===== src/rtl/fetch_stage.sv =====
// IF stage of the 5-stage pipeline: owns the PC and the IF/ID register.
// Redirects from ID flush IF/ID with a nop bubble, and stalls freeze everything.
module fetch_stage #(
  parameter logic [31:0] RESET_PC = 32'd100
) (
  input  logic        clk,
  input  logic        reset,
  input  logic        stall,
  input  logic        branch_taken,
  input  logic [31:0] branch_target,
  input  logic        jump,
  input  logic [25:0] jump_index,
  output logic [31:0] pc,
  input  logic [31:0] instruction,
  output logic [31:0] ifid_instr,
  output logic [31:0] ifid_pc4,
  output logic        ifid_valid,
  output logic        align_err
);

  logic [31:0] pc_plus4;
  logic [31:0] branch_pc;
  logic [31:0] jump_pc;
  logic        branch_misaligned;

  // The jump region comes from the delay-slot address held in IF/ID, not from the current pc.
  always_comb begin
    pc_plus4          = pc + 32'd4;
    branch_pc         = {branch_target[31:2], 2'b00};
    jump_pc           = {ifid_pc4[31:28], jump_index, 2'b00};
    branch_misaligned = |branch_target[1:0];
  end

  always_ff @(posedge clk) begin
    if (reset) begin
      pc         <= RESET_PC;
      ifid_instr <= 32'd0;
      ifid_pc4   <= 32'd0;
      ifid_valid <= 1'b0;
      align_err  <= 1'b0;
    end else if (branch_taken) begin
      pc         <= branch_pc;
      ifid_instr <= 32'd0;
      ifid_pc4   <= 32'd0;
      ifid_valid <= 1'b0;
      align_err  <= align_err | branch_misaligned;
    end else if (jump) begin
      pc         <= jump_pc;
      ifid_instr <= 32'd0;
      ifid_pc4   <= 32'd0;
      ifid_valid <= 1'b0;
    end else if (!stall) begin
      pc         <= pc_plus4;
      ifid_instr <= instruction;
      ifid_pc4   <= pc_plus4;
      ifid_valid <= 1'b1;
    end
  end

endmodule

===== config.mk =====
export PLATFORM = ihp-sg13g2
export DESIGN_NAME = fetch_stage
export DESIGN_NICKNAME = d
export VERILOG_FILES = /design/src/rtl/fetch_stage.sv
export SDC_FILE = /design/constraint.sdc
export NUM_CORES = 1
export LEC_CHECK = 0
export ABC_AREA = 1
export ABC_CLOCK_PERIOD_IN_PS = 7500
export BUFFER_PORTS_ARGS = -buffer_cell sg13g2_buf_4
export CAP_MARGIN = 20
export CORE_ASPECT_RATIO = 1.75
export CORE_MARGIN = 24
export CORE_UTILIZATION = 45
export CTS_BUF_LIST = sg13g2_buf_8 sg13g2_buf_16
export DETAILED_ROUTE_END_ITERATION = 8
export GPL_TIMING_DRIVEN = 0
export PLACE_DENSITY = 0.74
export SLEW_MARGIN = 25
export SYNTH_ARGS = -nofsm -noshare
export SYNTH_HDL_FRONTEND = slang
export SYNTH_SLANG_ARGS = --single-unit

===== constraint.sdc =====
create_clock -name clk -period 7.5 [get_ports clk]
set_input_delay 0.375 -clock clk [delete_from_list [all_inputs] [get_ports clk]]
set_output_delay 0.375 -clock clk [all_outputs]
set_load 0.05 [all_outputs]

==> After elaboration in Yosys (flattened, before gate mapping) <==
Index checks and enable logic that the tools add are counted.
{ "totals": {"memories": 0, "ramBits": 0, "word_cells": 14, "latch_bits": 0, "mem_bits_ro": 0, "ff_bits": 98} }
{ "op_classes": {"n_addsub": 1, "n_lt_le_gt_ge": 0, "div": 0, "bitwise": 1, "eq_ne": 1, "n_mul": 0, "n_mux": 3, "n_shift": 0, "reduce_logical": 2} }
{ "ops": {"columns": ["op", "n"], "rows": [
  ["$mux W32", 3],
  ["$add A32 B3 Y32 const B", 1],
  ["$ne A3 B1 Y1 const B", 1],
  ["$reduce_or A3 Y1", 1],
  ["$reduce_or A2 Y1", 1],
  ["$or A1 B1 Y1", 1]
]} }

==> Logic depth before layout (Yosys ltp) <==
Gate-level depths: netlist of run 1.
{ "depth": {"depth_word": 4, "ltp_mapped": 16, "ltp_nobuf": 16} }

==> Worst setup path after synthesis of run 1 <==
OpenSTA, ideal clock, no wires.
{ "synth_timing": {"kind": "reg-to-reg", "startpoint": "register pc[2]", "endpoint": "register pc[28]", "path_stages_with_launch": 15, "slack_ns": 4.845, "synth_period_minus_slack_ns": 2.655, "arrival_ns": 2.530, "setup_ns": 0.125, "required_time_ns": 7.375, "cell_sequence": "dfrbpq_1 -> nand2_2 -> nor3_2 -> nand4_1 -> nor3_2 -> nand4_1 -> nor3_2 -> nand4_1 -> nor3_2 -> nand4_1 -> nor3_2 -> nand2_2 -> xnor2_1 -> o21ai_1 -> a21oi_1"} }
{ "synth_via": {"elab_chain_cells": 4} }
{ "synth_rtl": {"columns": ["item", "line_no", "source"], "rows": [
  ["from (decl)", "13", "output logic [31:0] pc,"],
  ["from (signal assigned)", "42", "pc <= branch_pc;"],
  ["from (signal assigned)", "48", "pc <= jump_pc;"],
  ["from (signal assigned)", "53", "pc <= pc_plus4;"],
  ["$add A32 B3 Y32", "28", "pc_plus4 = pc + 32'd4;"],
  ["$mux W32", "52", "end else if (!stall) begin"],
  ["$mux W32", "47", "end else if (jump) begin"],
  ["$mux W32", "41", "end else if (branch_taken) begin"]
]} }
Every way passes these cells. The select of a mux whose other input is x is not followed.
A chain may end at the register's enable or synchronous reset.

==> Final worst setup path of run 1 <==
{ "layout_timing": {"startpoint": "register pc[2]", "endpoint": "register pc[30]"} }
Same word-level chain as after synthesis.

==> impl_summary.txt, run 1 <==
----------------------------------------------------
[Worst setup path]
  Dominant delay contributor by cell family on the critical path ... simple AND/OR/NAND/NOR gates
  Critical path data required time ... 7.68 ns
  Kind of end point of the critical path ... flop
  Crit path top cell by count ... nor3_2
  Delay of the slowest cell on the worst path ... 0.32 ns
  Crit-path slowest cell ... nand4_1
  Critical Setup Path Class ... reg2reg
  Cell Chain, Critical Path ... nand2_2, nor3_2, nand4_1, nor3_2, nand4_1, nor3_2, nand4_1, nor3_2, nand4_1, nor3_2, nand3_1, nand2_1, nand3_1, nand2_1, a21oi_2
  Crit start category ... flop
  Buffers plus inverters on the worst setup path ... 0
  Arrival time at the worst endpoint ... 3.41 ns
  Biggest fanout along the worst timing path ... 8

[Floorplan]
  Number of standard-cell rows in the floorplan ... 48
  Die boundary width ... 153.7 um
  Number of tapcells ... 0
  Area inside the core boundary ... 19160 um2
  Die footprint ... 35800 um2
  Die Height ... 232.9 um
  Initial standard-cell utilization of the core ... 0.4590
  Top Ports ... 193

[Timing]
  Ratio of final minimum period to clock period ... 0.4308
  RSZ-0062 raised after global routing ... false
  Total negative slack for setup checks ... 0 ns
  Transition at the pin with the smallest max-transition slack ... 0.2970 ns
  Final setup slack of the worst path ... 4.269 ns
  Maximum clock frequency ... 0.3095 GHz
  Headroom to the max-slew limit ... 0.8815
  Hold Violations, Final ... 0
  Clock Skews ... 0.003943 ns
  Minimum clock period ... 3.231 ns
  Pins over their fanout limit ... 1
  Final number of max-transition violations ... 0
  Final setup fails ... 0

[Layout]
  NumNets Final ... 1012
  Post-route cell area ... 13250 um2
  Most common cell after layout, fill and taps aside ... buf_4
  Non-filler cells in the finished layout ... 917
  Proportion of layout cells with a drive suffix above 1 ... 0.2388
  Number of diodes ... 0
  Highest-count cells in the layout ignoring fill and taps ... buf_4, a21oi_1, dfrbpq_1, tiehi, nand2_1
  Layout overhead on the synthesized area ... 50.65%

[Synthesis]
  Mapped cell area ... 8794 um2
  Number of warnings issued by yosys ... 1
  Main combinational cell family by area after synthesis ... compound AO/OA/AOI/OAI gates
  Post-synthesis xor/xnor area fraction ... 0.02476
  Sequential area share after synthesis ... 0.5236
  Fraction of synthesized area in multiplexers ... 0
  Number of distinct standard cells referenced by the synthesized netlist ... 25
  Post-synthesis compound-gate area fraction ... 0.2558
  Average footprint of a synthesized cell ... 15.29 um2
  Post-synthesis sequential element count ... 94
  Simple-gate share of the synthesized area ... 0.1199
  Cells after Synth ... 575

[Placed design]
  Worst Setup Slack post-DPL ... 4.323 ns
  DP HPWL ... 23770 um
  Gp weighted congestion ... 0.6072
  DP Area ... 12490 um2
  Cell count after placement ... 898
  Count of port buffers added during placement ... 186

[Clocking]
  Number of buffers created by CTS ... 17
  Number of buffers inserted by post-CTS setup repair ... 0
  Number of buffers on the longest clock path ... 2
  Number of H-tree branching levels ... 4
  Later-pin clock latency in the skew report ... 0.30 ns
  Post-CTS resize count ... 0
  Clock tree from TritonCTS ... built
  Root buffer cell ... buf_8
  Hold buffer count at CTS ... 0
  Clk sinks ... 94
  Clk pin slew, worst setup/hold paths ... 0.03 ns

[Global route]
  Sum of overflow across all layers after global routing ... 0
  Combined global-route utilization of all metal layers ... 0.1061
  Initial antenna violation count ... 0
  Maximum number of pins on one net before global-route repair ... 17
  Vias in the first global route ... 5269
  Wire length of the first global-routing pass ... 40720 um

[Pwr]
  Leakage power of the design ... 466.3 nW
  Clk network pwr share ... 0.348
  Power density of the placed cells ... 101.8 nW/um2
  Maximum ir drop on the vdd rail ... 0.002023 V
  Sequential share of power ... 0.529
  Switching share of power ... 0.1950
  Internal Power ... 1.086 mW
  Power spent charging and discharging nets ... 0.2630 mW
  Relative contribution of combinational cells to total power ... 0.123
  Overall power of the completed layout ... 1.349 mW

[Job]
  Number of max-cap violations ... 0

[Run status]
  Outcome ... finished with violations
  Violations in the final reports ... max-fanout violations

[Drt]
  Remaining DRCs ... 0
  Pre-Repair DR Iteration Count ... 4
  1st-iter DRT viols ... 375
  Routed vias/inst ... 5.749
  Total via count in the routed design ... 5272
  Antenna-violating nets left ... 0
  Final Routed Wirelength ... 27780 um
  Average routed wire per standard cell ... 30.29 um

[Min path]
  Hold WC Path Type ... in2reg

----------------------------------------------------
[through the flow]
stage	utilization	hold WS, ns
2_1_floorplan	-	0.4171
3_3_place_gp	0.6363	0.2859
3_5_place_dp	0.6518	0.2905
4_1_cts	0.6915	0.2303
5_1_grt	0.6915	0.2317
6_report	0.6915	0.2529
[Yosys cell counts, drive strengths merged]
master / count / area, um2
and2: 5 / 45.36
tiehi: 1 / 7.258
inv: 58 / 315.7
a21oi: 126 / 1154
buf: 44 / 337.5
nand2: 87 / 638.7
tielo: 1 / 7.258
o21ai: 81 / 734.8
xnor2: 12 / 174.2
a21o: 17 / 215.9
nand4: 5 / 54.43
nand2b: 7 / 63.50
dfrbpq: 94 / 4605
a221oi: 10 / 145.2
nor3: 6 / 90.72
xor2: 3 / 43.55
nor2b: 5 / 45.36
nor2: 5 / 36.29
nand3: 6 / 54.43
nand3b: 2 / 25.40
[worst register-to-register path: stages, from the launching register on]
cell	delay (ns)
dfrbpq_1	0.26
nand2_2	0.12
nor3_2	0.16
nand4_1	0.30
nor3_2	0.21
nand4_1	0.28
nor3_2	0.21
nand4_1	0.32
nor3_2	0.23
nand4_1	0.26
nor3_2	0.28
nand3_1	0.17
nand2_1	0.08
nand3_1	0.09
nand2_1	0.08
a21oi_2	0.06
[sequential cells by signal, indices dropped and copies added, names as in the netlist]
| signal | count |
|---|---|
| ifid_instr | 32 |
| ifid_pc4 | 30 |
| pc | 30 |
| align_err | 1 |
| ifid_valid | 1 |
[area by class of cell]
type | instances | area (um2)
Fill cell | 958 | 5911
Sequential cell | 94 | 4605
Multi-Input combinational cell | 377 | 3522
Timing Repair Buffer | 227 | 2997
Clock buffer | 17 | 749.3
Tie cell | 98 | 711.2
Buffer | 44 | 337.5
Inverter | 58 | 315.7
Clock inverter | 2 | 10.89
[cells by family after synthesis]
kind of cell    Yosys count
xor+xnor                 15
flops                    94
other cells               2
compound gates          234
simple gates            128
buf+inv                 102
[metal layers]
layer | vias up | track usage | wire length (um) | share of wire
Metal1 | 2601 | - | - | -
Metal2 | 2401 | 0.2687 | 13610 | 0.49
Metal3 | 266 | 0.1622 | 12120 | 0.44
Metal4 | 4 | 0.006066 | 1998 | 0.072
Metal5 | - | 0 | 47 | 0.0017
[final timing paths]
path         slack [ns]             from  depth (start not counted)             end
min reg2reg        0.30       ifid_valid                          2      ifid_valid
min                0.25  instruction[24]                          3  ifid_instr[24]
max                4.27            pc[2]                         15          pc[30]
max reg2reg        4.27            pc[2]                         15          pc[30]
[power by group through the flow]
| stage | registers (mW) | clock network, mW | logic, mW |
|---|---|---|---|
| finish | 0.713 | 0.470 | 0.166 |
| global route | 0.714 | 0.494 | 0.179 |
| CTS | 0.713 | 0.477 | 0.165 |
| detailed placement | 0.719 | 0 | 0.164 |
| global placement | 0.718 | 0 | 0.155 |
| floorplan | 0.747 | 0 | 0.0557 |
(Power assumes the default switching activity.)
==> inputs of run 2 (changes only) <==
--- a/config.mk
+++ b/config.mk
@@ -6,7 +6,7 @@
 export NUM_CORES = 1
 export LEC_CHECK = 0
 export ABC_AREA = 1
-export ABC_CLOCK_PERIOD_IN_PS = 7500
+export ABC_CLOCK_PERIOD_IN_PS = 2950
 export BUFFER_PORTS_ARGS = -buffer_cell sg13g2_buf_4
 export CAP_MARGIN = 20
 export CORE_ASPECT_RATIO = 1.75
@@ -15,7 +15,7 @@
 export CTS_BUF_LIST = sg13g2_buf_8 sg13g2_buf_16
 export DETAILED_ROUTE_END_ITERATION = 8
 export GPL_TIMING_DRIVEN = 0
-export PLACE_DENSITY = 0.74
+export PLACE_DENSITY = 0.76
 export SLEW_MARGIN = 25
 export SYNTH_ARGS = -nofsm -noshare
 export SYNTH_HDL_FRONTEND = slang
==> constraint.sdc (replaced) <==
create_clock -name clk -period 2.95 [get_ports clk]
set_input_delay 0.1475 -clock clk [delete_from_list [all_inputs] [get_ports clk]]
set_output_delay 0.1475 -clock clk [all_outputs]
set_load 0.05 [all_outputs]
==> impl_summary.txt, run 2 (synthesis results as in run 1) <==
----------------------------------------------------
[Worst setup path]
  Kind of end point of the critical path ... flop
  Crit start category ... flop
  Arrival time at the worst endpoint ... 2.91 ns
  Critical path data required time ... 3.12 ns
  Biggest fanout along the worst timing path ... 7
  Critical Setup Path Class ... reg2reg

[Layout]
  Number of filler instances in the final layout ... 976
  Most common cell after layout, fill and taps aside ... buf_4
  Largest registers in the final layout ... ifid_instr: 32 flops, ifid_pc4: 30 flops, pc: 30 flops
  NumNets Final ... 1022
  Register bank with the most flops ... ifid_instr
  Proportion of layout cells with a drive suffix above 1 ... 0.2395
  Flip-flop count of the largest register, all copies and words added ... 32
  Highest-count cells in the layout ignoring fill and taps ... buf_4, a21oi_1, dfrbpq_1, tiehi, nand2_1
  Core utilization of the finished layout ... 0.6960
  Post-route cell area ... 13340 um2
  Number of diodes ... 0
  Layout overhead on the synthesized area ... 51.64%

[Placed design]
  Gp weighted congestion ... 0.5986
  Count of port buffers added during placement ... 186
  Worst Setup Slack post-DPL ... -0.2439 ns
  DP HPWL ... 23650 um
  DP Area ... 12490 um2

[Floorplan]
  Initial standard-cell utilization of the core ... 0.4590
  Top Ports ... 193
  Number of standard-cell rows in the floorplan ... 48
  Area inside the core boundary ... 19160 um2
  Die footprint ... 35800 um2
  Die boundary width ... 153.7 um
  Number of tapcells ... 0
  Die Height ... 232.9 um

[Timing]
  Maximum clock frequency ... 0.3650 GHz
  Final setup slack of the worst path ... 0.2102 ns
  Final number of max-transition violations ... 0
  Ratio of final minimum period to clock period ... 0.9287
  Final setup fails ... 0
  Minimum clock period ... 2.740 ns
  Clock Skews ... 0.003079 ns
  Hold Violations, Final ... 0
  Total negative slack for setup checks ... 0 ns
  Transition at the pin with the smallest max-transition slack ... 0.3003 ns
  RSZ-0062 raised after global routing ... false
  Pins over their fanout limit ... 1
  Headroom to the max-slew limit ... 0.8802

[Drt]
  Antenna-violating nets left ... 0
  Final Routed Wirelength ... 27890 um
  Remaining DRCs ... 0
  Pre-Repair DR Iteration Count ... 4
  Total via count in the routed design ... 5239
  Average routed wire per standard cell ... 30.08 um
  Routed vias/inst ... 5.652
  1st-iter DRT viols ... 351

[Global route]
  Combined global-route utilization of all metal layers ... 0.1052
  Maximum number of pins on one net before global-route repair ... 17
  Wire length of the first global-routing pass ... 40390 um
  Sum of overflow across all layers after global routing ... 0
  Initial antenna violation count ... 0
  Vias in the first global route ... 5166

[Clocking]
  Root buffer cell ... buf_8
  Number of buffers created by CTS ... 17
  Number of buffers on the longest clock path ... 2
  Later-pin clock latency in the skew report ... 0.29 ns
  Clock tree from TritonCTS ... built
  Post-CTS resize count ... 0
  Clk pin slew, worst setup/hold paths ... 0.03 ns
  Clk sinks ... 94
  Number of H-tree branching levels ... 4

[Pwr]
  Leakage power of the design ... 454.8 nW
  Maximum ir drop on the vdd rail ... 0.008865 V
  Overall power of the completed layout ... 3.431 mW
  Power density of the placed cells ... 257.3 nW/um2

[Run status]
  Violations in the final reports ... max-fanout violations
  Outcome ... finished with violations

[Min path]
  Hold WC Path Type ... in2reg

[Job]
  Number of max-cap violations ... 0

----------------------------------------------------
## run 2: power by group
group          switching, mW  total [mW]  internal (mW)
logic                  0.256       0.423          0.167
registers             0.0317        1.81           1.78
clock network          0.382        1.20          0.813
## run 2: worst paths after layout
path              slack, ns        endpoint       startpoint  cells past startpoint
setup reg to reg       0.21          pc[30]            pc[2]                     18
hold reg to reg        0.31      ifid_valid       ifid_valid                      2
setup / recovery       0.21          pc[30]            pc[2]                     18
hold / removal         0.03  ifid_instr[31]  instruction[31]                      3
## run 2: stage by stage
step | hold slack (ns) | instances
after floorplan | 0.2572 | 671
after global placement | 0.2851 | 857
after detailed placement | 0.2950 | 898
after CTS | 0.004901 | 920
after global routing | 0.007161 | 927
final | 0.02713 | 927
## run 2: cell type report
cell class | instances | area, um2 | share of cell area
Buffer | 44 | 337.5 | 0.02531
Clock inverter | 2 | 10.89 | 0.0008163
Timing Repair Buffer | 237 | 3084 | 0.2313
Clock buffer | 17 | 749.3 | 0.05619
Multi-Input combinational cell | 377 | 3522 | 0.2641
Sequential cell | 94 | 4605 | 0.3453
Inverter | 58 | 315.7 | 0.02367
Tie cell | 98 | 711.2 | 0.05333
## run 2: worst max-delay path: stages, from the launching register on
cell	delay, ns
dfrbpq_1	0.27
nand2_2	0.11
nor3_2	0.16
nand4_1	0.13
buf_2	0.11
nor3_2	0.14
nand4_1	0.14
buf_2	0.12
nor3_2	0.14
nand4_1	0.22
nor3_2	0.20
nand4_1	0.21
nor3_2	0.11
buf_2	0.13
buf_1	0.09
nand4_1	0.12
nand3_1	0.08
nand2_1	0.07
a21oi_2	0.06
## run 2: routing by layer
layer   routed length (um)  track usage  vias up  part of all wire
Metal5                  39            0        -            0.0014
Metal4                2022      0.01099        3             0.073
Metal3               12310       0.1620      251              0.44
Metal2               13520       0.2597     2353              0.48
Metal1                   -            -     2632                 -
## run 2: repair_timing
item / CTS / global route
endpoints found under the setup margin: 12 / 12
pin swaps: 2 / 3
hold buffers: 0 / 1
hold endpoints to repair: 0 / 1
setup buffers: 3 / 6
==> inputs of run 3 (changes only) <==
--- a/config.mk
+++ b/config.mk
@@ -15,6 +15,7 @@
 export CTS_BUF_LIST = sg13g2_buf_8 sg13g2_buf_16
 export DETAILED_ROUTE_END_ITERATION = 8
 export GPL_TIMING_DRIVEN = 0
+export MAX_ROUTING_LAYER = Metal4
 export PLACE_DENSITY = 0.76
 export SLEW_MARGIN = 25
 export SYNTH_ARGS = -nofsm -noshare
==> impl_summary.txt, run 3 (synthesis results as in run 1) <==
----------------------------------------------------
[Run status]
  Outcome ... finished with violations
  Violations in the final reports ... max-fanout violations

[Pwr]
  Maximum ir drop on the vdd rail ... 0.008916 V
  Leakage power of the design ... 455.6 nW
  Power density of the placed cells ... 257.6 nW/um2

[Global route]
  Most heavily used metal layer in global routing ... Metal2
  Sum of overflow across all layers after global routing ... 0
  Initial antenna violation count ... 0
  Global Route Metal3 Usage ... 0.1621
  Maximum number of pins on one net before global-route repair ... 17
  Combined global-route utilization of all metal layers ... 0.1458
  Wire length of the first global-routing pass ... 40460 um
  Vias in the first global route ... 5202
  GR Layer Usage Metal2 ... 0.2601
  GR Metal4 Demand/Resource ... 0.01049

[Layout]
  Most common cell after layout, fill and taps aside ... buf_4
  Highest-count cells in the layout ignoring fill and taps ... buf_4, a21oi_1, dfrbpq_1, tiehi, nand2_1
  Largest registers in the final layout ... ifid_instr: 32 flops, ifid_pc4: 30 flops, pc: 30 flops
  Number of diodes ... 0
  Flip-flop count of the largest register, all copies and words added ... 32
  Number of filler instances in the final layout ... 978
  Post-route cell area ... 13320 um2
  Proportion of layout cells with a drive suffix above 1 ... 0.2397
  NumNets Final ... 1021
  Layout overhead on the synthesized area ... 51.45%
  Register bank with the most flops ... ifid_instr

[Floorplan]
  Die footprint ... 35800 um2
  Top Ports ... 193
  Area inside the core boundary ... 19160 um2
  Die boundary width ... 153.7 um
  Die Height ... 232.9 um
  Number of standard-cell rows in the floorplan ... 48
  Number of tapcells ... 0
  Initial standard-cell utilization of the core ... 0.4590

[Drt]
  Routed vias/inst ... 5.705
  Pre-Repair DR Iteration Count ... 4
  Antenna-violating nets left ... 0
  Average routed wire per standard cell ... 30.04 um
  Final Routed Wirelength ... 27820 um
  Remaining DRCs ... 0
  1st-iter DRT viols ... 351
  Total via count in the routed design ... 5283

[Timing]
  Hold Violations, Final ... 0
  Clock Skews ... 0.002782 ns
  Headroom to the max-slew limit ... 0.8903
  Pins over their fanout limit ... 1
  Ratio of final minimum period to clock period ... 0.9292
  RSZ-0062 raised after global routing ... false
  Transition at the pin with the smallest max-transition slack ... 0.2752 ns
  Maximum clock frequency ... 0.3648 GHz
  Final setup fails ... 0
  Minimum clock period ... 2.741 ns
  Final setup slack of the worst path ... 0.2090 ns
  Final number of max-transition violations ... 0

[Min path]
  Hold WC Path Type ... in2reg

[Worst setup path]
  Buffers plus inverters on the worst setup path ... 3
  RR Startpoint ... pc[2]
  Delay of the slowest cell on the worst path ... 0.26 ns
  Kind of end point of the critical path ... flop
  Dominant delay contributor by cell family on the critical path ... simple AND/OR/NAND/NOR gates
  Crit-path slowest cell ... dfrbpq_1
  Flop2flop setup slack ... 0.21 ns
  Launching instance or port of the critical path ... pc[2]
  Crit path top cell by count ... nor3_2
  Number of cells on the critical path ... 19
  Critical R2R Capture ... pc[29]
  Worst setup endpoint ... pc[29]
  Critical path data required time ... 3.12 ns
  Crit start category ... flop
  Critical Setup Path Class ... reg2reg
  Cell Chain, Critical Path ... nand2_2, nor3_2, nand4_1, buf_2, nor3_2, nand4_1, buf_2, nor3_2, nand4_1, nor3_2, nand4_1, nor3_2, buf_2, nand3_1, nand2_1, nand2_1, nand2_1, nand2_1, a21oi_2
  Arrival time at the worst endpoint ... 2.91 ns
  R2R cell count ... 19
  Biggest fanout along the worst timing path ... 7

[Clocking]
  Clk pin slew, worst setup/hold paths ... 0.03 ns
  Number of buffers on the longest clock path ... 2
  Root buffer cell ... buf_8
  Clock tree from TritonCTS ... built
  Number of buffers created by CTS ... 17
  Clk sinks ... 94
  Later-pin clock latency in the skew report ... 0.30 ns
  Number of H-tree branching levels ... 4

[Placed design]
  Gp weighted congestion ... 0.7506
  DP HPWL ... 23650 um
  Worst Setup Slack post-DPL ... -0.2439 ns
  Count of port buffers added during placement ... 186
  DP Area ... 12490 um2

[Job]
  Number of max-cap violations ... 0

----------------------------------------------------
## run 3: worst min-delay path by stage
stage                               start        endpoint  slack, ns  depth (start not counted)
after CTS                 instruction[13]  ifid_instr[13]      0.005                          3
after global routing      instruction[13]  ifid_instr[13]    0.00008                          3
after global placement         ifid_valid      ifid_valid       0.29                          2
after detailed placement        align_err       align_err       0.30                          2
final                     instruction[13]  ifid_instr[13]       0.02                          3
after floorplan            instruction[0]   ifid_instr[0]       0.26                          2
## run 3: metrics by stage
stage	power, mW	hold WS (ns)	std cells	utilization	setup TNS (ns)
after CTS	3.444	0.004901	920	0.6927	0
final	3.431	0.02224	926	0.6952	0
after global placement	2.219	0.2851	857	0.6363	-0.3077
after detailed placement	2.244	0.2950	898	0.6518	-1.842
after floorplan	2.040	0.2572	671	-	0
after global routing	3.524	0.00008049	926	0.6952	0
## run 3: worst min-delay path, cell delays in order
cell,delay [ns]
buf_4,0.06
nand2_1,0.03
a21oi_1,0.05
## run 3: where the power goes
group	internal (mW)	switching, mW	total (mW)
logic	0.166	0.256	0.422
registers	1.78	0.0312	1.81
clock network	0.813	0.383	1.20
## run 3: layout make-up
class	count	area, um2	area share
multi-input cells	377	3522	0.2644
clock buffers	17	749.3	0.05626
repair buffers	236	3068	0.2304
tie cells	98	711.2	0.05340
plain buffers	44	337.5	0.02534
inverters	58	315.7	0.02370
clock inverters	2	10.89	0.0008173
flip-flops and latches	94	4605	0.3457
## run 3: what timing repair did
item                                    4_1_cts  5_1_grt
pin swaps                                     2        3
hold buffers                                  0        0
cloned                                        0        0
endpoints found under the setup margin       12       12
gates resized for setup                       0        0
setup buffers                                 3        6
## run 3: routing by layer
| layer | vias to the layer above | routed length, um |
|---|---|---|
| Metal1 | 2624 | - |
| Metal2 | 2376 | 13190 |
| Metal3 | 283 | 12440 |
| Metal4 | 0 | 2181 |
| Metal5 | - | 0 |
